===== src/rtl/uart_pkg.sv =====
// rtl/uart_pkg.sv - shared UART definitions: FSM state encoding, default bit timing and data mask
// Contents:
//   uart_state_e        receiver/transmitter FSM state encoding
//   UART_CLKS_PER_BIT   default clk cycles per bit (100 MHz / 9600 baud)
//   UART_DATA_XOR_MASK  default mask undoing the bit-5 inversion on the wire
//   uart_maj3           2-of-3 majority helper
package uart_pkg;

    localparam int unsigned UART_CLKS_PER_BIT  = 10416;
    localparam logic [7:0]  UART_DATA_XOR_MASK = 8'h20;

    typedef enum logic [1:0] {
        ST_IDLE  = 2'd0,
        ST_START = 2'd1,
        ST_DATA  = 2'd2,
        ST_STOP  = 2'd3
    } uart_state_e;

    function automatic logic uart_maj3(input logic a, input logic b, input logic c);
        return (a & b) | (a & c) | (b & c);
    endfunction

endpackage


===== src/rtl/uart_rx_sync.sv =====
// rtl/uart_rx_sync.sv - two-flop synchroniser for the serial line plus falling-edge detect
// Ports:
//   clk_i  in   system clock
//   rst_i  in   synchronous active-high reset; all flops load 1 (idle line)
//   rxd    in   asynchronous serial line
//   rxs    out  synchronised line
//   fall   out  rxs went 1 -> 0 on the last clock edge
module uart_rx_sync (
    input  logic clk_i,
    input  logic rst_i,
    input  logic rxd,
    output logic rxs,
    output logic fall
);

    logic meta_q;
    logic sync_q;
    logic prev_q;

    always_ff @(posedge clk_i) begin
        if (rst_i) begin
            meta_q <= 1'b1;
            sync_q <= 1'b1;
            prev_q <= 1'b1;
        end else begin
            meta_q <= rxd;
            sync_q <= meta_q;
            prev_q <= sync_q;
        end
    end

    assign rxs  = sync_q;
    assign fall = prev_q & ~sync_q;

endmodule


===== src/rtl/uart_receiver.sv =====
// rtl/uart_receiver.sv - 8N1 UART receiver with mid-bit sampling, data-bit-5 unmask and hold register
// Optional build macro: RX_MAJORITY_VOTE_EN (2-of-3 vote per sample point, decision one cycle later)
// Ports:
//   clk_i        in   system clock
//   rst_i        in   synchronous active-high reset
//   RXD_i        in   asynchronous serial line, idle high
//   data_o       out  received byte, valid while rdy_o=1
//   rdy_o        out  byte available, held until rd_i
//   rd_i         in   consumer read strobe, clears rdy_o and overrun_o
//   overrun_o    out  sticky: a frame completed while rdy_o=1
//   frame_err_o  out  one-cycle pulse: stop bit sampled low
//   busy_o       out  high whenever the FSM is not idle
module uart_receiver
    import uart_pkg::*;
#(
    parameter int unsigned CLKS_PER_BIT  = UART_CLKS_PER_BIT,
    parameter logic [7:0]  DATA_XOR_MASK = UART_DATA_XOR_MASK
) (
    input  logic       clk_i,
    input  logic       rst_i,
    input  logic       RXD_i,
    output logic [7:0] data_o,
    output logic       rdy_o,
    input  logic       rd_i,
    output logic       overrun_o,
    output logic       frame_err_o,
    output logic       busy_o
);

    localparam int CNT_W = $clog2(CLKS_PER_BIT);
    localparam logic [CNT_W-1:0] CNT_LAST = CNT_W'(CLKS_PER_BIT - 1);

    logic rxs;
    logic fall;
    logic sample;

    uart_rx_sync u_sync (
        .clk_i (clk_i),
        .rst_i (rst_i),
        .rxd   (RXD_i),
        .rxs   (rxs),
        .fall  (fall)
    );

`ifdef RX_MAJORITY_VOTE_EN
    // The start decision is one cycle late, so DATA/STOP are entered one cycle late as well;
    // their decision at CNT_LAST therefore already sits one cycle after the nominal centre.
    localparam logic [CNT_W-1:0] CNT_START = CNT_W'(CLKS_PER_BIT / 2);
    logic [1:0] hist_q;

    always_ff @(posedge clk_i) begin
        if (rst_i) begin
            hist_q <= 2'b11;
        end else begin
            hist_q <= {hist_q[0], rxs};
        end
    end

    assign sample = uart_maj3(hist_q[1], hist_q[0], rxs);
`else
    localparam logic [CNT_W-1:0] CNT_START = CNT_W'(CLKS_PER_BIT / 2 - 1);

    assign sample = rxs;
`endif

    uart_state_e      state_q, state_d;
    logic [CNT_W-1:0] cnt_q;
    logic [2:0]       bit_idx_q;
    logic [7:0]       shift_q;
    logic             data_tick;
    logic             good_frame;
    logic             stop_err;

    always_comb begin
        state_d    = state_q;
        data_tick  = 1'b0;
        good_frame = 1'b0;
        stop_err   = 1'b0;
        case (state_q)
            ST_IDLE: begin
                // fall only fires on a 1->0 edge, so a held-low break cannot restart a frame
                if (fall) state_d = ST_START;
            end
            ST_START: begin
                if (cnt_q == CNT_START) state_d = sample ? ST_IDLE : ST_DATA;
            end
            ST_DATA: begin
                if (cnt_q == CNT_LAST) begin
                    data_tick = 1'b1;
                    if (bit_idx_q == 3'd7) state_d = ST_STOP;
                end
            end
            ST_STOP: begin
                // leave mid-stop-bit so a back-to-back start edge is not missed
                if (cnt_q == CNT_LAST) begin
                    state_d    = ST_IDLE;
                    good_frame = sample;
                    stop_err   = ~sample;
                end
            end
            default: state_d = ST_IDLE;
        endcase
    end

    always_ff @(posedge clk_i) begin
        if (rst_i) begin
            state_q   <= ST_IDLE;
            cnt_q     <= '0;
            bit_idx_q <= 3'd0;
            shift_q   <= 8'h00;
        end else begin
            state_q <= state_d;
            if (state_d != state_q || cnt_q == CNT_LAST) begin
                cnt_q <= '0;
            end else begin
                cnt_q <= cnt_q + 1'b1;
            end
            if (state_d == ST_DATA && state_q != ST_DATA) begin
                bit_idx_q <= 3'd0;
            end else if (data_tick) begin
                shift_q[bit_idx_q] <= sample;
                bit_idx_q          <= bit_idx_q + 3'd1;
            end
        end
    end

    always_ff @(posedge clk_i) begin
        if (rst_i) begin
            data_o      <= 8'h00;
            rdy_o       <= 1'b0;
            overrun_o   <= 1'b0;
            frame_err_o <= 1'b0;
        end else begin
            frame_err_o <= stop_err;
            if (good_frame) begin
                if (!rdy_o || rd_i) begin
                    data_o <= shift_q ^ DATA_XOR_MASK;
                    rdy_o  <= 1'b1;
                end else begin
                    overrun_o <= 1'b1;
                end
            end else if (rd_i && rdy_o) begin
                rdy_o     <= 1'b0;
                overrun_o <= 1'b0;
            end
        end
    end

    assign busy_o = (state_q != ST_IDLE);

endmodule


===== config.mk =====
export PLATFORM = ihp-sg13g2
export DESIGN_NAME = uart_receiver
export DESIGN_NICKNAME = d
export VERILOG_FILES = /design/src/rtl/uart_pkg.sv /design/src/rtl/uart_rx_sync.sv /design/src/rtl/uart_receiver.sv
export SDC_FILE = /design/constraint.sdc
export NUM_CORES = 1
export LEC_CHECK = 0
export BUFFER_PORTS_ARGS = -buffer_cell sg13g2_buf_2
export CELL_PAD_IN_SITES_DETAIL_PLACEMENT = 0
export CELL_PAD_IN_SITES_GLOBAL_PLACEMENT = 1
export CORE_MARGIN = 30
export CORE_UTILIZATION = 48
export CTS_CLUSTER_DIAMETER = 200
export CTS_CLUSTER_SIZE = 7
export DETAILED_ROUTE_END_ITERATION = 10
export PLACE_DENSITY = 0.77
export SYNTH_ARGS = -nofsm -noshare
export SYNTH_HDL_FRONTEND = slang
export SYNTH_HIERARCHICAL = 1
export SYNTH_SLANG_ARGS = --single-unit

===== constraint.sdc =====
create_clock -name clk_i -period 1.7 [get_ports clk_i]
set_input_delay 0.17 -clock clk_i [delete_from_list [all_inputs] [get_ports clk_i]]
set_output_delay 0.17 -clock clk_i [all_outputs]
set_load 0.005 [all_outputs]

===== ihp-sg13g2_excerpts/config.mk =====
# From ihp-sg13g2/config.mk (excerpt)
# The design's config.mk overrides what is set with ?=.
export DONT_USE_CELLS += \
sg13g2_lgcp_1 \
sg13g2_sighold \
sg13g2_slgcp_1 \
sg13g2_dfrbp_2
export MIN_ROUTING_LAYER    ?= Metal2
export MAX_ROUTING_LAYER    ?= Metal5

===== ihp-sg13g2_excerpts/tech.lef =====
# From ihp-sg13g2/lef/sg13g2_tech.lef (excerpt)
LAYER Metal1
  TYPE ROUTING ;
  DIRECTION HORIZONTAL ;
  PITCH 0.42 ;
  WIDTH 0.16 ;
END Metal1
LAYER Metal2
  TYPE ROUTING ;
  DIRECTION VERTICAL ;
  PITCH 0.48 ;
  WIDTH 0.20 ;
END Metal2
LAYER Metal3
  TYPE ROUTING ;
  DIRECTION HORIZONTAL ;
  PITCH 0.42 ;
  WIDTH 0.20 ;
END Metal3
LAYER Metal4
  TYPE ROUTING ;
  DIRECTION VERTICAL ;
  PITCH 0.48 ;
  WIDTH 0.20 ;
END Metal4
LAYER Metal5
  TYPE ROUTING ;
  DIRECTION HORIZONTAL ;
  PITCH 0.42 ;
  WIDTH 0.20 ;
END Metal5
# From ihp-sg13g2/lef/sg13g2_stdcell.lef (excerpt)
SITE CoreSite
  CLASS CORE ;
  SIZE 0.48 BY 3.78 ;
END CoreSite

===== ihp-sg13g2_excerpts/setRC.tcl =====
# From ihp-sg13g2/setRC.tcl (excerpt)
# Resistance in kohm and capacitance in pF, per um of wire. Final timing uses extracted values instead.
set_layer_rc -layer Metal2 -resistance 2.53519E-03 -capacitance 1.69121E-04
set_layer_rc -layer Metal3 -resistance 1.54329E-03 -capacitance 1.82832E-04
set_layer_rc -layer Metal4 -resistance 6.31424E-04 -capacitance 1.66454E-04
set_layer_rc -layer Metal5 -resistance 6.84051E-04 -capacitance 8.57431E-05
set_wire_rc -signal -resistance 2.07259E-03 -capacitance 1.73072E-04
set_wire_rc -clock -resistance 2.48603E-03 -capacitance 1.44812E-04

===== ihp-sg13g2_excerpts/cells.lib =====
/* An excerpt, not the whole library; the values are those that the flow read. Cells: for some kinds
   of gate, the type with the most total area after synthesis of the first run. It also covers part
   of the worst setup path after synthesis of the first run. Some of that path's arcs have their
   delay table, in full. Other cells, attributes and tables are omitted. */
/* ihp-sg13g2/lib/sg13g2_stdcell_typ_1p20V_25C.lib */
library (sg13g2_stdcell_typ_1p20V_25C) {
  delay_model : table_lookup;
  capacitive_load_unit (1,pf);
  leakage_power_unit : "1pW";
  time_unit : "1ns";
  voltage_unit : "1V";
  nom_temperature : 25;
  nom_voltage : 1.2;
  operating_conditions (sg13g2_stdcell_typ_1p20V_25C) {
    process : 1;
    temperature : 25;
    voltage : 1.2;
  }
  lu_table_template (TIMING_DELAY_7x7ds1) {
    variable_1 : input_net_transition;
    variable_2 : total_output_net_capacitance;
  }
  cell (sg13g2_a21oi_1) {
    area : 9.072;
    cell_leakage_power : 114.477;
    pin (Y) {
      direction : "output";
      function : "!((A1*A2)+B1)";
    }
    pin (A1) {
      direction : "input";
      capacitance : 0.00301392;
      rise_capacitance : 0.00298592;
      fall_capacitance : 0.00304192;
    }
    pin (A2) {
      direction : "input";
      capacitance : 0.00304949;
      rise_capacitance : 0.00309582;
      fall_capacitance : 0.00300316;
    }
    pin (B1) {
      direction : "input";
      capacitance : 0.00287829;
      rise_capacitance : 0.0029488;
      fall_capacitance : 0.00280779;
    }
  }
  cell (sg13g2_a21oi_2) {
    area : 14.5152;
    pin (Y) {
      direction : "output";
      function : "!((A1*A2)+B1)";
      timing () {
        related_pin : "A2";
        timing_sense : negative_unate;
        timing_type : combinational;
        cell_rise (TIMING_DELAY_7x7ds1) {
          index_1 ("0.0186, 0.0966, 0.174, 0.3294, 0.6408, 1.263, 2.5074");
          index_2 ("0.001, 0.0468, 0.078, 0.1296, 0.216, 0.36, 0.6");
          values ( \
            "0.0509954, 0.185723, 0.276053, 0.425305, 0.674506, 1.09062, 1.78287", \
            "0.0785486, 0.218856, 0.309313, 0.458601, 0.708429, 1.12431, 1.81796", \
            "0.0945351, 0.246691, 0.338073, 0.487466, 0.737381, 1.15398, 1.84574", \
            "0.115043, 0.29586, 0.39299, 0.545452, 0.796008, 1.21197, 1.90491", \
            "0.139365, 0.374467, 0.487033, 0.653668, 0.913164, 1.33236, 2.02566", \
            "0.166534, 0.485578, 0.62723, 0.82579, 1.11708, 1.55978, 2.26214", \
            "0.203125, 0.633946, 0.824522, 1.08217, 1.43557, 1.9471, 2.70491" \
          );
        }
      }
    }
    pin (A1) {
      direction : "input";
      capacitance : 0.00581304;
      rise_capacitance : 0.00575811;
      fall_capacitance : 0.00586796;
    }
    pin (A2) {
      direction : "input";
      capacitance : 0.00608028;
      rise_capacitance : 0.00617136;
      fall_capacitance : 0.0059892;
    }
    pin (B1) {
      direction : "input";
      capacitance : 0.00564011;
      rise_capacitance : 0.00578165;
      fall_capacitance : 0.00549856;
    }
  }
  cell (sg13g2_dfrbpq_1) {
    area : 48.9888;
    cell_leakage_power : 510.516;
    pin (Q) {
      direction : "output";
      function : "IQ";
      timing () {
        related_pin : "CLK";
        timing_sense : non_unate;
        timing_type : rising_edge;
        cell_rise (TIMING_DELAY_7x7ds1) {
          index_1 ("0.0186, 0.0966, 0.174, 0.3294, 0.6408, 1.263, 2.5074");
          index_2 ("0.001, 0.0234, 0.039, 0.0648, 0.108, 0.18, 0.3");
          values ( \
            "0.156312, 0.221556, 0.264872, 0.336742, 0.456284, 0.655461, 0.98727", \
            "0.193883, 0.259702, 0.303134, 0.374646, 0.494267, 0.693571, 1.02603", \
            "0.219552, 0.28525, 0.328671, 0.400172, 0.519756, 0.718981, 1.05283", \
            "0.258003, 0.323679, 0.367198, 0.438686, 0.558207, 0.75734, 1.0894", \
            "0.313349, 0.378983, 0.422406, 0.494019, 0.613563, 0.812697, 1.14462", \
            "0.389671, 0.455303, 0.498808, 0.570266, 0.689911, 0.889149, 1.22102", \
            "0.492522, 0.55849, 0.601935, 0.673454, 0.793027, 0.992345, 1.32417" \
          );
        }
      }
    }
    pin (CLK) {
      direction : "input";
      capacitance : 0.00276968;
      rise_capacitance : 0.00296935;
      fall_capacitance : 0.00253673;
    }
    pin (D) {
      direction : "input";
      capacitance : 0.00141962;
      rise_capacitance : 0.00140953;
      fall_capacitance : 0.00142972;
    }
    pin (RESET_B) {
      direction : "input";
      capacitance : 0.00508666;
      rise_capacitance : 0.00509659;
      fall_capacitance : 0.00507838;
    }
    ff (IQ,IQN) {
      clear : "RESET_B'";
      clocked_on : "CLK";
      next_state : "D";
    }
  }
  cell (sg13g2_nand2_1) {
    area : 7.2576;
    cell_leakage_power : 81.2456;
    pin (Y) {
      direction : "output";
      function : "!(A*B)";
    }
    pin (A) {
      direction : "input";
      capacitance : 0.00288593;
      rise_capacitance : 0.00292764;
      fall_capacitance : 0.00284422;
    }
    pin (B) {
      direction : "input";
      capacitance : 0.00297812;
      rise_capacitance : 0.00309603;
      fall_capacitance : 0.0028602;
    }
  }
  cell (sg13g2_nor2_1) {
    area : 7.2576;
    cell_leakage_power : 82.9235;
    pin (Y) {
      direction : "output";
      function : "!(A+B)";
    }
    pin (A) {
      direction : "input";
      capacitance : 0.00304068;
      rise_capacitance : 0.00301218;
      fall_capacitance : 0.00306918;
    }
    pin (B) {
      direction : "input";
      capacitance : 0.00291906;
      rise_capacitance : 0.00299277;
      fall_capacitance : 0.00284534;
    }
  }
  cell (sg13g2_xnor2_1) {
    area : 14.5152;
    cell_leakage_power : 194.767;
    pin (Y) {
      direction : "output";
      function : "!(A^B)";
    }
    pin (A) {
      direction : "input";
      capacitance : 0.00562179;
      rise_capacitance : 0.00565498;
      fall_capacitance : 0.0055886;
    }
    pin (B) {
      direction : "input";
      capacitance : 0.00508831;
      rise_capacitance : 0.00510961;
      fall_capacitance : 0.00506701;
    }
  }
}

---- Use of the excerpt's cells after synthesis of the first run ----
instances and area
  library cell                   number  area (um2)
  dfrbpq_1                       41      2,008.5
  a21oi_1                        21      190.5
  nand2_1                        25      181.4
  nor2_1                         19      137.9
  xnor2_1                        9       130.6
  a21oi_2                        1       14.5
  types not in the excerpt (23)  100     1,032.4
  all cells                      216     3,695.9

---- Slew, load and delay along the worst setup path after synthesis of the first run ----
Ideal clock, no wire load.
start of the path
  path kind ............................... register to register
  launch clock arrival .................... 0.0000 ns
arc by arc
  library cell  arc       edge in and out  input transition (ns)  fanout  load (pF)  arc delay (ns)  arrival at the output (ns)
  dfrbpq_1      CLK -> Q  rise -> rise     0.0000                 5       0.0174     0.1951          0.1951
  nand4_1       A -> Y    rise -> fall     0.0802                 4       0.0136     0.1821          0.3772
  or2_1         A -> X    fall -> fall     0.1868                 1       0.0036     0.1527          0.5299
  buf_4         A -> X    fall -> fall     0.0327                 8       0.0300     0.0894          0.6193
  or4_1         B -> X    fall -> fall     0.0379                 1       0.0036     0.1978          0.8170
  buf_4         A -> X    fall -> fall     0.0443                 9       0.0251     0.0916          0.9086
  or2_1         B -> X    fall -> fall     0.0347                 1       0.0060     0.1071          1.0157
  a21oi_2       A2 -> Y   fall -> rise     0.0368                 1       0.0014     0.0586          1.0744
at the end point
  arrival time ............................ 1.0744 ns
  data required time ...................... 1.5756 ns
  slack ................................... 0.5013 ns

==> results.py, run 1 <==
metrics = {
    "run": {
        "maxCapViolCount": 0,
    },
    "sta": {
        "whs_ns": 0.107,
        "maxSlewViolCount": 0,
        "rsz0062_at_grt": "false",
        "hold_viol_final": 0,
        "relSlewSlack_pct": 86.9,
        "fin_skew_ns": 0.00442,
        "finalCritPeriodShare_pct": 86.4,
        "tightest_slew_ns": 0.328,
        "timing.setup.tns_ns": 0,
        "fmax_mhz": 681,
        "drv_fanout": 0,
        "min_period_ns": 1.47,
        "setup_viol": 0,
    },
    "synthesis": {
        "ys.flop_type": "dfrbpq_1",
        "postSynthAreaPerCell_um2": 17.1,
        "yosys_warnings": 4,
        "synth-seq-area-share_pct": 54.3,
        "syn_area_um2": 3700,
        "syn_inst": 216,
        "ys_types": 29,
        "ys_ff_latch": 41,
    },
    "cts": {
        "h-tree-depth": 3,
        "clk_latency_ns": 0.23,
        "cts_buffers": 9,
        "cts_resized": 0,
        "cts_setup_buffers": 0,
        "cts.clk_slew.worst_paths_ns": 0.04,
        "cts_hold_buf": 0,
        "cts_tree": "done",
        "cts.sinks": 41,
        "clockBufferDepth": 2,
        "clockRootBuffer": "buf_4",
    },
    "placement": {
        "dp.cells": 272,
        "gp_congestion": 0.496,
        "dpl.hpwl_um": 4350,
        "place_area_um2": 4100,
        "port_buffers": 15,
    },
    "global_routing": {
        "antenna_found_initial": 0,
        "grt.total_usage_pct": 3.77,
        "overflow": 0,
        "grt_pass1_vias": 1574,
        "grt_max_degree": 9,
        "grt_pass1_wl_um": 9330,
    },
    "cells_and_area": {
        "fill_cells": 427,
        "drive_gt1_share_pct": 10.8,
        "finalNonFillerCells": 288,
        "final_net_count": 287,
        "final_util_pct": 56.2,
        "n_antenna_cell": 0,
        "synthToLayoutAreaGrowth_pct": 15.5,
        "postLayoutCellArea_um2": 4270,
    },
    "floorplan": {
        "io_pins": 16,
        "nWellTaps": 0,
        "die_y_um": 148,
        "rows": 23,
        "dieArea_um2": 21800,
        "die_x_um": 148,
        "start_util_pct": 48.7,
        "core_area_um2": 7600,
    },
    "worst_setup_path": {
        "rrSetupSlack_ns": 0.23,
        "cp_common_cell": "nand4_1",
        "r2r-end": "shift_q[7]$_SDFFE_PP0P_",
        "cp-startpoint": "cnt_q[0]$_SDFF_PP0_",
        "cp.arrival_ns": 1.57,
        "r2r_cells": 5,
        "cp_slowest_stage_delay_ns": 0.35,
        "rr_startpoint": "cnt_q[0]$_SDFF_PP0_",
        "critPathSlowestCell": "nand4_1",
        "path_cells": "nand4_1, nor2_1, nand4_1, o21ai_1, a21oi_1",
        "endpoint_kind": "flip-flop",
        "endpoint": "shift_q[7]$_SDFFE_PP0P_",
        "path_max_fanout": 5,
        "crit_type": "flip-flop to flip-flop",
        "cp.required_ns": 1.80,
        "start_kind": "flip-flop",
    },
    "detailed_routing": {
        "drt_iter0_drc": 97,
        "wl_metal3_um": 2350,
        "dr.pass1.iters": 4,
        "ant_nets": 0,
        "dr_wl_metal4_um": 140,
        "vias_per_cell": 5.40,
        "metal2_length_um": 3240,
        "drc_errors": 0,
        "num_vias": 1555,
        "drt_wl_total_um": 5730,
        "drt-wirelength-per-cell_um": 19.9,
    },
    "min_path": {
        "hold_path_class": "input port to flip-flop",
    },
    "power": {
        "p_per_area_nw_per_um2": 416,
        "p_leak_uw": 0.221,
        "ir_worst_vdd_v": 0.00307,
    },
    "run_status": {
        "status": "finished clean",
    },
}
synth_stat cells, types with 4 or more instances:
cell	n	area share, %
a21oi_1	21	5.2
buf_1	7	1.4
o21ai_1	12	2.9
nor3_1	8	2.0
dfrbpq_1	41	54
nor4_1	4	1.2
or2_1	6	1.5
nand4_1	12	3.5
inv_1	7	1.0
xor2_1	7	2.7
nor2_1	19	3.7
nand2_1	25	4.9
xnor2_1	9	3.5
nand3_1	8	2.0
nor2b_1	7	1.7
through the flow:
step	total power [uW]	worst slack, ns
2_1_floorplan	1360	0.501
3_3_place_gp	1370	0.244
3_5_place_dp	1370	0.255
4_1_cts	1800	0.243
5_1_grt	1840	0.104
6_report	1780	0.232
layout make-up:
| cell class | count | area (um^2) | share of cell area [%] |
|---|---|---|---|
| sequential | 41 | 2010 | 47.0 |
| inverter | 7 | 38.1 | 0.892 |
| timing repair buffer | 28 | 234 | 5.48 |
| clock inverter | 7 | 38.1 | 0.892 |
| multi-input combinational | 155 | 1520 | 35.7 |
| tie | 41 | 298 | 6.97 |
| clock buffer | 9 | 131 | 3.06 |
critical path, delay by kind of cell (launching register included):
kind	cells	cell delay, ns
flip-flops	1	0.23
AO/OA/AOI/OAI	2	0.24
AND/OR/NAND/NOR	3	0.86
worst min-delay path by stage:
stage,depth (start not counted),slack (ns),endpoint,start
3_5_place_dp,1,0.28,u_sync/rxs$_SDFF_PP1_,u_sync/meta_q$_SDFF_PP1_
4_1_cts,2,0.1,u_sync/meta_q$_SDFF_PP1_,RXD_i
5_1_grt,2,0.08,u_sync/meta_q$_SDFF_PP1_,RXD_i
6_report,2,0.11,u_sync/meta_q$_SDFF_PP1_,RXD_i
3_3_place_gp,1,0.28,u_sync/rxs$_SDFF_PP1_,u_sync/meta_q$_SDFF_PP1_
2_1_floorplan,1,0.27,u_sync/rxs$_SDFF_PP1_,u_sync/meta_q$_SDFF_PP1_
state kept, by name (all words and copies together), names as in the netlist:
signal / flops
overrun_o: 1
rdy_o: 1
state_q: 2
u_sync/rxs: 1
shift_q: 8
u_sync/prev_q: 1
u_sync/meta_q: 1
data_o: 8
cnt_q: 14
frame_err_o: 1
bit_idx_q: 3
cells by family after synthesis:
logic type / Yosys count / synth area share [%]
compound gates: 36 / 9.23
simple gates: 103 / 25.7
flops: 41 / 54.3
other cells: 2 / 0.393
xor+xnor: 16 / 6.28
buf+inv: 18 / 4.07
report_power, final:
group	internal (uW)	switching [uW]	total [uW]
logic	11.5	27.6	39.1
registers	1310	6.44	1310
clock network	207	218	424
placed cells by master (no fill, tap or decap):
| master | count |
|---|---|
| a21o_1 | 1 |
| a21oi_1 | 21 |
| a21oi_2 | 1 |
| a221oi_1 | 1 |
| and2_1 | 3 |
| and4_1 | 1 |
| buf_1 | 11 |
| buf_2 | 17 |
| buf_4 | 9 |
| dfrbpq_1 | 41 |
| inv_1 | 14 |
| nand2_1 | 25 |
| nand2b_1 | 3 |
| nand3_1 | 8 |
| nand4_1 | 12 |
| nor2_1 | 19 |
| nor2b_1 | 7 |
| nor3_1 | 8 |
| nor3_2 | 1 |
| nor4_1 | 4 |
| nor4_2 | 3 |
| o21ai_1 | 12 |
| or2_1 | 6 |
| or3_1 | 1 |
| or4_1 | 2 |
| tiehi | 41 |
| xnor2_1 | 9 |
| xor2_1 | 7 |
layer usage:
metal / part of all wire, % / global-route usage (%) / vias to the layer above
Metal5: 0 / 0 / -
Metal4: 2.4 / 0 / 0
Metal3: 41 / 5.65 / 25
Metal2: 57 / 9.90 / 662
Metal1: - / - / 868
Note: power is estimated with default switching activity, not from simulation.
==> run 2, diff against run 1 <==
Settings changed: HOLD_SLACK_MARGIN from default to 0.12.
==> run 2 against run 1 <==
Against the previous run: utilization is 0.22 points higher; total power rose by 0.15%; cell area up 0.38%; count of clock-buffer cells in the layout did not move; register-to-register slack about the same; first-iteration DRC count decreased by 13%; flip-flop and latch count stayed put; clock power barely moved; wire length rose by 0.17%; critical path type unchanged; setup slack got worse by 0.0077 ns; critical endpoint unchanged; sequential share of layout area shrank 0.18 points; maximum frequency is 0.52% lower.
==> results.py, run 2 (synthesis results as in run 1) <==
metrics = {
    "run_status": {
        "status": "finished clean",
    },
    "cells_and_area": {
        "seqCellArea_um2": 2010,
        "drive_gt1_share_pct": 10.7,
        "n_antenna_cell": 0,
        "largest_reg_flops": 14,
        "fill_cells": 426,
        "final_cell_mix": "dfrbpq_1, tiehi, nand2_1",
        "multiInputGateArea_um2": 1520,
        "synthToLayoutAreaGrowth_pct": 16.0,
        "regMostFlops": "cnt_q",
        "final_net_count": 288,
        "reg_top3": "cnt_q (14), data_o (8), shift_q (8)",
    },
    "sta": {
        "setup_viol": 0,
        "hold_viol_final": 0,
        "worst_slack_ns": 0.224,
        "min_period_ns": 1.48,
        "relSlewSlack_pct": 86.9,
        "fmax_mhz": 677,
        "rsz0062_at_grt": "false",
        "fin_skew_ns": 0.00477,
        "maxSlewViolCount": 0,
        "finalCritPeriodShare_pct": 86.8,
        "drv_fanout": 0,
        "whs_ns": 0.180,
        "tightest_slew_ns": 0.328,
        "timing.setup.tns_ns": 0,
    },
    "cts": {
        "cts.sinks": 41,
        "h-tree-depth": 3,
        "clockBufferDepth": 2,
        "clk_latency_ns": 0.23,
        "cts_tree": "done",
        "cts_resized": 0,
        "cts_buffers": 9,
        "clockRootBuffer": "buf_4",
        "cts.clk_slew.worst_paths_ns": 0.04,
    },
    "detailed_routing": {
        "wl_metal3_um": 2360,
        "dr_wl_metal4_um": 143,
        "num_vias": 1561,
        "vias_per_cell": 5.40,
        "drc_errors": 0,
        "dr.pass1.iters": 4,
        "drt-wirelength-per-cell_um": 19.9,
        "drt_wl_total_um": 5740,
        "drt_iter0_drc": 84,
        "metal2_length_um": 3240,
        "ant_nets": 0,
    },
    "run": {
        "maxCapViolCount": 0,
    },
    "floorplan": {
        "die_y_um": 148,
        "nWellTaps": 0,
        "die_x_um": 148,
        "core_area_um2": 7600,
        "rows": 23,
        "dieArea_um2": 21800,
        "start_util_pct": 48.7,
        "io_pins": 16,
    },
    "worst_setup_path": {
        "crit_type": "flip-flop to flip-flop",
        "rrSetupSlack_ns": 0.22,
        "endpoint_kind": "flip-flop",
        "r2r-end": "shift_q[7]$_SDFFE_PP0P_",
        "rr_startpoint": "cnt_q[0]$_SDFF_PP0_",
        "cp-startpoint": "cnt_q[0]$_SDFF_PP0_",
        "r2r_cells": 5,
        "cp.required_ns": 1.80,
        "cp.arrival_ns": 1.58,
        "start_kind": "flip-flop",
        "path_max_fanout": 5,
    },
    "placement": {
        "port_buffers": 15,
        "dpl.hpwl_um": 4350,
        "post-place-ws_ns": 0.255,
        "gp_congestion": 0.496,
    },
    "global_routing": {
        "grt_pass1_vias": 1574,
        "grt.total_usage_pct": 3.77,
        "overflow": 0,
        "grt_pass1_wl_um": 9330,
        "grt_max_degree": 9,
        "antenna_found_initial": 0,
    },
    "power": {
        "p_leak_uw": 0.220,
        "power.total_uw": 1780,
        "ir_worst_vdd_v": 0.00307,
        "p_per_area_nw_per_um2": 415,
    },
    "min_path": {
        "hp-start": "rd_i",
        "hold_path_class": "input port to flip-flop",
        "min_to": "overrun_o$_SDFFE_PP0P_",
        "whs_path_depth": 3,
    },
}
[run 2: how the worst max path moves through the flow]
stage	end	slack, ns	depth (start not counted)
after floorplan	data_o[5]$_SDFFE_PP0P_	0.50	7
after global placement	shift_q[4]$_SDFFE_PP0P_	0.24	6
after detailed placement	shift_q[4]$_SDFFE_PP0P_	0.25	6
after CTS	shift_q[4]$_SDFFE_PP0P_	0.24	6
after global routing	shift_q[4]$_SDFFE_PP0P_	0.10	6
final	shift_q[7]$_SDFFE_PP0P_	0.22	5
[run 2: per-layer routing]
metal   GRT usage, %  part of all wire, %
Metal2          9.90                   56
Metal3          5.65                   41
Metal4             0                  2.5
Metal5             0                    0
[run 2: worst max-delay path, cell delays in order (launching register included)]
cell and delay (ns):
dfrbpq_1 0.23, nand4_1 0.26, nor2_1 0.26, nand4_1 0.35, o21ai_1 0.16, a21oi_1 0.08
[run 2: final cells by class]
cell class                      instances  area share (%)
Clock buffer                            9            3.05
Clock inverter                          7           0.889
Inverter                                7           0.889
Multi-Input combinational cell        155            35.5
Sequential cell                        41            46.9
Tie cell                               41            6.94
Timing Repair Buffer                   29            5.84
[run 2: repair_timing]
item,CTS,global route
hold buffers,1,0
setup buffers,0,0
hold endpoints to repair,1,0
[run 2: through the flow]
stage | instances | utilization (%) | cell area, um^2
after floorplan | 255 | - | 3980
after global routing | 289 | 56.4 | 4290
final | 289 | 56.4 | 4290
after detailed placement | 272 | 54.0 | 4100
after global placement | 272 | 54.0 | 4100
after CTS | 289 | 56.4 | 4290
[run 2: report_power, final]
part | switching [uW] | total, uW | internal, uW
clock network | 219 | 426 | 207
registers | 6.44 | 1310 | 1310
logic | 27.7 | 40.5 | 12.7
total | 253 | 1780 | 1520
==> run 3, diff against run 2 <==
Settings changed: CELL_PAD_IN_SITES_DETAIL_PLACEMENT 0 to 1, CELL_PAD_IN_SITES_GLOBAL_PLACEMENT 1 to 2, CORE_UTILIZATION 48 to 40, PLACE_DENSITY 0.77 to 0.76.
==> run 3 against run 2 <==
Against the previous run: via count up 0.45%; wire length up 7.4%; setup slack worse by 0.029 ns; critical path type unchanged; flip-flop and latch count unchanged; sequential share of layout area down 0.37 points; critical endpoint unchanged; total power up 0.99%.
==> results.py, run 3 (synthesis results as in run 1) <==
metrics = {
    "power": {
        "ir_worst_vdd_v": 0.00316,
        "p_sw_uw": 270,
        "clockPowerShare_pct": 24.7,
        "swShare_pct": 15.1,
        "p_leak_uw": 0.280,
        "pwr-share-comb_pct": 2.3,
        "internal_power_uw": 1520,
        "seq_power_share_pct": 73.0,
        "p_per_area_nw_per_um2": 416,
    },
    "placement": {
        "port_buffers": 15,
        "post-place-ws_ns": 0.201,
        "gp_congestion": 0.459,
        "dp.cells": 275,
        "dpl.hpwl_um": 4710,
        "place_area_um2": 4120,
    },
    "worst_setup_path": {
        "endpoint": "shift_q[7]$_SDFFE_PP0P_",
        "cp-startpoint": "cnt_q[4]$_SDFF_PP0_",
        "crit_type": "flip-flop to flip-flop",
        "cp.arrival_ns": 1.60,
        "start_kind": "flip-flop",
        "r2r-end": "shift_q[7]$_SDFFE_PP0P_",
        "endpoint_kind": "flip-flop",
        "cp.required_ns": 1.80,
        "rr_startpoint": "cnt_q[4]$_SDFF_PP0_",
        "path_max_fanout": 6,
        "rrSetupSlack_ns": 0.20,
        "r2r_cells": 6,
    },
    "sta": {
        "relSlewSlack_pct": 86.3,
        "timing.setup.tns_ns": 0,
        "finalCritPeriodShare_pct": 88.5,
        "drv_fanout": 0,
        "worst_slack_ns": 0.195,
        "fin_skew_ns": 0.00820,
        "rsz0062_at_grt": "false",
        "tightest_slew_ns": 0.344,
        "fmax_mhz": 665,
        "maxSlewViolCount": 0,
        "min_period_ns": 1.50,
        "hold_viol_final": 0,
        "setup_viol": 0,
    },
    "cts": {
        "clk_latency_ns": 0.23,
        "cts_tree": "done",
        "cts_resized": 0,
        "clockRootBuffer": "buf_4",
        "h-tree-depth": 3,
        "cts_buffers": 9,
        "cts_hold_buf": 2,
        "cts.clk_slew.worst_paths_ns": 0.04,
        "cts.sinks": 41,
        "cts_setup_buffers": 0,
        "clockBufferDepth": 2,
    },
    "floorplan": {
        "core_area_um2": 9030,
        "dieArea_um2": 24400,
        "rows": 25,
        "nWellTaps": 0,
        "die_y_um": 156,
        "start_util_pct": 40.9,
        "io_pins": 16,
        "die_x_um": 156,
    },
    "cells_and_area": {
        "fill_cells": 644,
        "largest_reg_flops": 14,
        "n_antenna_cell": 0,
        "postLayoutCellArea_um2": 4320,
        "finalNonFillerCells": 293,
        "drive_gt1_share_pct": 9.90,
        "seqCellArea_um2": 2010,
        "reg_top3": "cnt_q (14), data_o (8), shift_q (8)",
        "multiInputGateArea_um2": 1520,
        "final_cell_mix": "dfrbpq_1, tiehi, nand2_1",
        "regMostFlops": "cnt_q",
        "synthToLayoutAreaGrowth_pct": 16.9,
        "final_net_count": 292,
        "final_util_pct": 47.9,
    },
    "global_routing": {
        "overflow": 0,
        "grt_pass1_wl_um": 10000,
        "antenna_found_initial": 0,
        "grt.total_usage_pct": 3.64,
        "grt_max_degree": 9,
        "grt_pass1_vias": 1674,
    },
    "detailed_routing": {
        "dr_wl_metal4_um": 23,
        "wl_metal3_um": 2510,
        "vias_per_cell": 5.35,
        "dr.pass1.iters": 4,
        "drt_wl_total_um": 6170,
        "num_vias": 1568,
        "ant_nets": 0,
        "drt_iter0_drc": 61,
        "drt-wirelength-per-cell_um": 21.0,
        "metal2_length_um": 3630,
        "drc_errors": 0,
    },
    "run": {
        "maxCapViolCount": 0,
    },
    "min_path": {
        "hold_path_class": "input port to flip-flop",
    },
    "run_status": {
        "status": "finished clean",
    },
}
[run 3: changes by cell type in the layout (fill, tap and decap cells not counted)]
cell / change
buf_1: +5
dlygate4sd3_1: +1
buf_2: -2
[run 3: final cells by class]
type / count / area share (%)
sequential: 41 / 46.5
multi-input combinational: 155 / 35.2
tie: 41 / 6.89
timing repair buffer: 33 / 6.59
clock buffer: 9 / 3.02
clock inverter: 7 / 0.882
inverter: 7 / 0.882
[run 3: power by group through the flow]
stage | Sequential (uW) | Combinational, uW | Clock, uW
global route | 1310 | 48.7 | 500
floorplan | 1330 | 30.2 | 0
CTS | 1310 | 40.9 | 466
detailed placement | 1330 | 37.9 | 0
finish | 1310 | 41.6 | 443
global placement | 1330 | 38.5 | 0
[run 3: critical path: stages (launching register included)]
cell      delay (ns)
dfrbpq_1        0.25
nor4_2          0.19
nand4_1         0.26
buf_1           0.18
nor3_2          0.24
nand4_1         0.17
a21oi_1         0.10
[run 3: routing by layer]
metal	vias up	part of all wire, %	track usage [%]
Metal3	6	41	5.50
Metal1	885	-	-
Metal5	-	0	0
Metal2	677	59	9.52
Metal4	0	0.37	0
[run 3: worst min path at each step]
stage / startpoint / end / depth (start not counted)
final: rd_i / overrun_o$_SDFFE_PP0P_ / 3
after global routing: rd_i / overrun_o$_SDFFE_PP0P_ / 3
after CTS: rd_i / overrun_o$_SDFFE_PP0P_ / 3
after detailed placement: u_sync/meta_q$_SDFF_PP1_ / u_sync/rxs$_SDFF_PP1_ / 1
after global placement: u_sync/meta_q$_SDFF_PP1_ / u_sync/rxs$_SDFF_PP1_ / 1
after floorplan: u_sync/meta_q$_SDFF_PP1_ / u_sync/rxs$_SDFF_PP1_ / 1
[run 3: metrics by stage]
step           hold WS (ns)  total power (uW)
2_1_floorplan         0.271              1360
3_3_place_gp          0.278              1370
3_5_place_dp          0.281              1370
4_1_cts               0.167              1820
5_1_grt               0.180              1860
6_report              0.177              1800
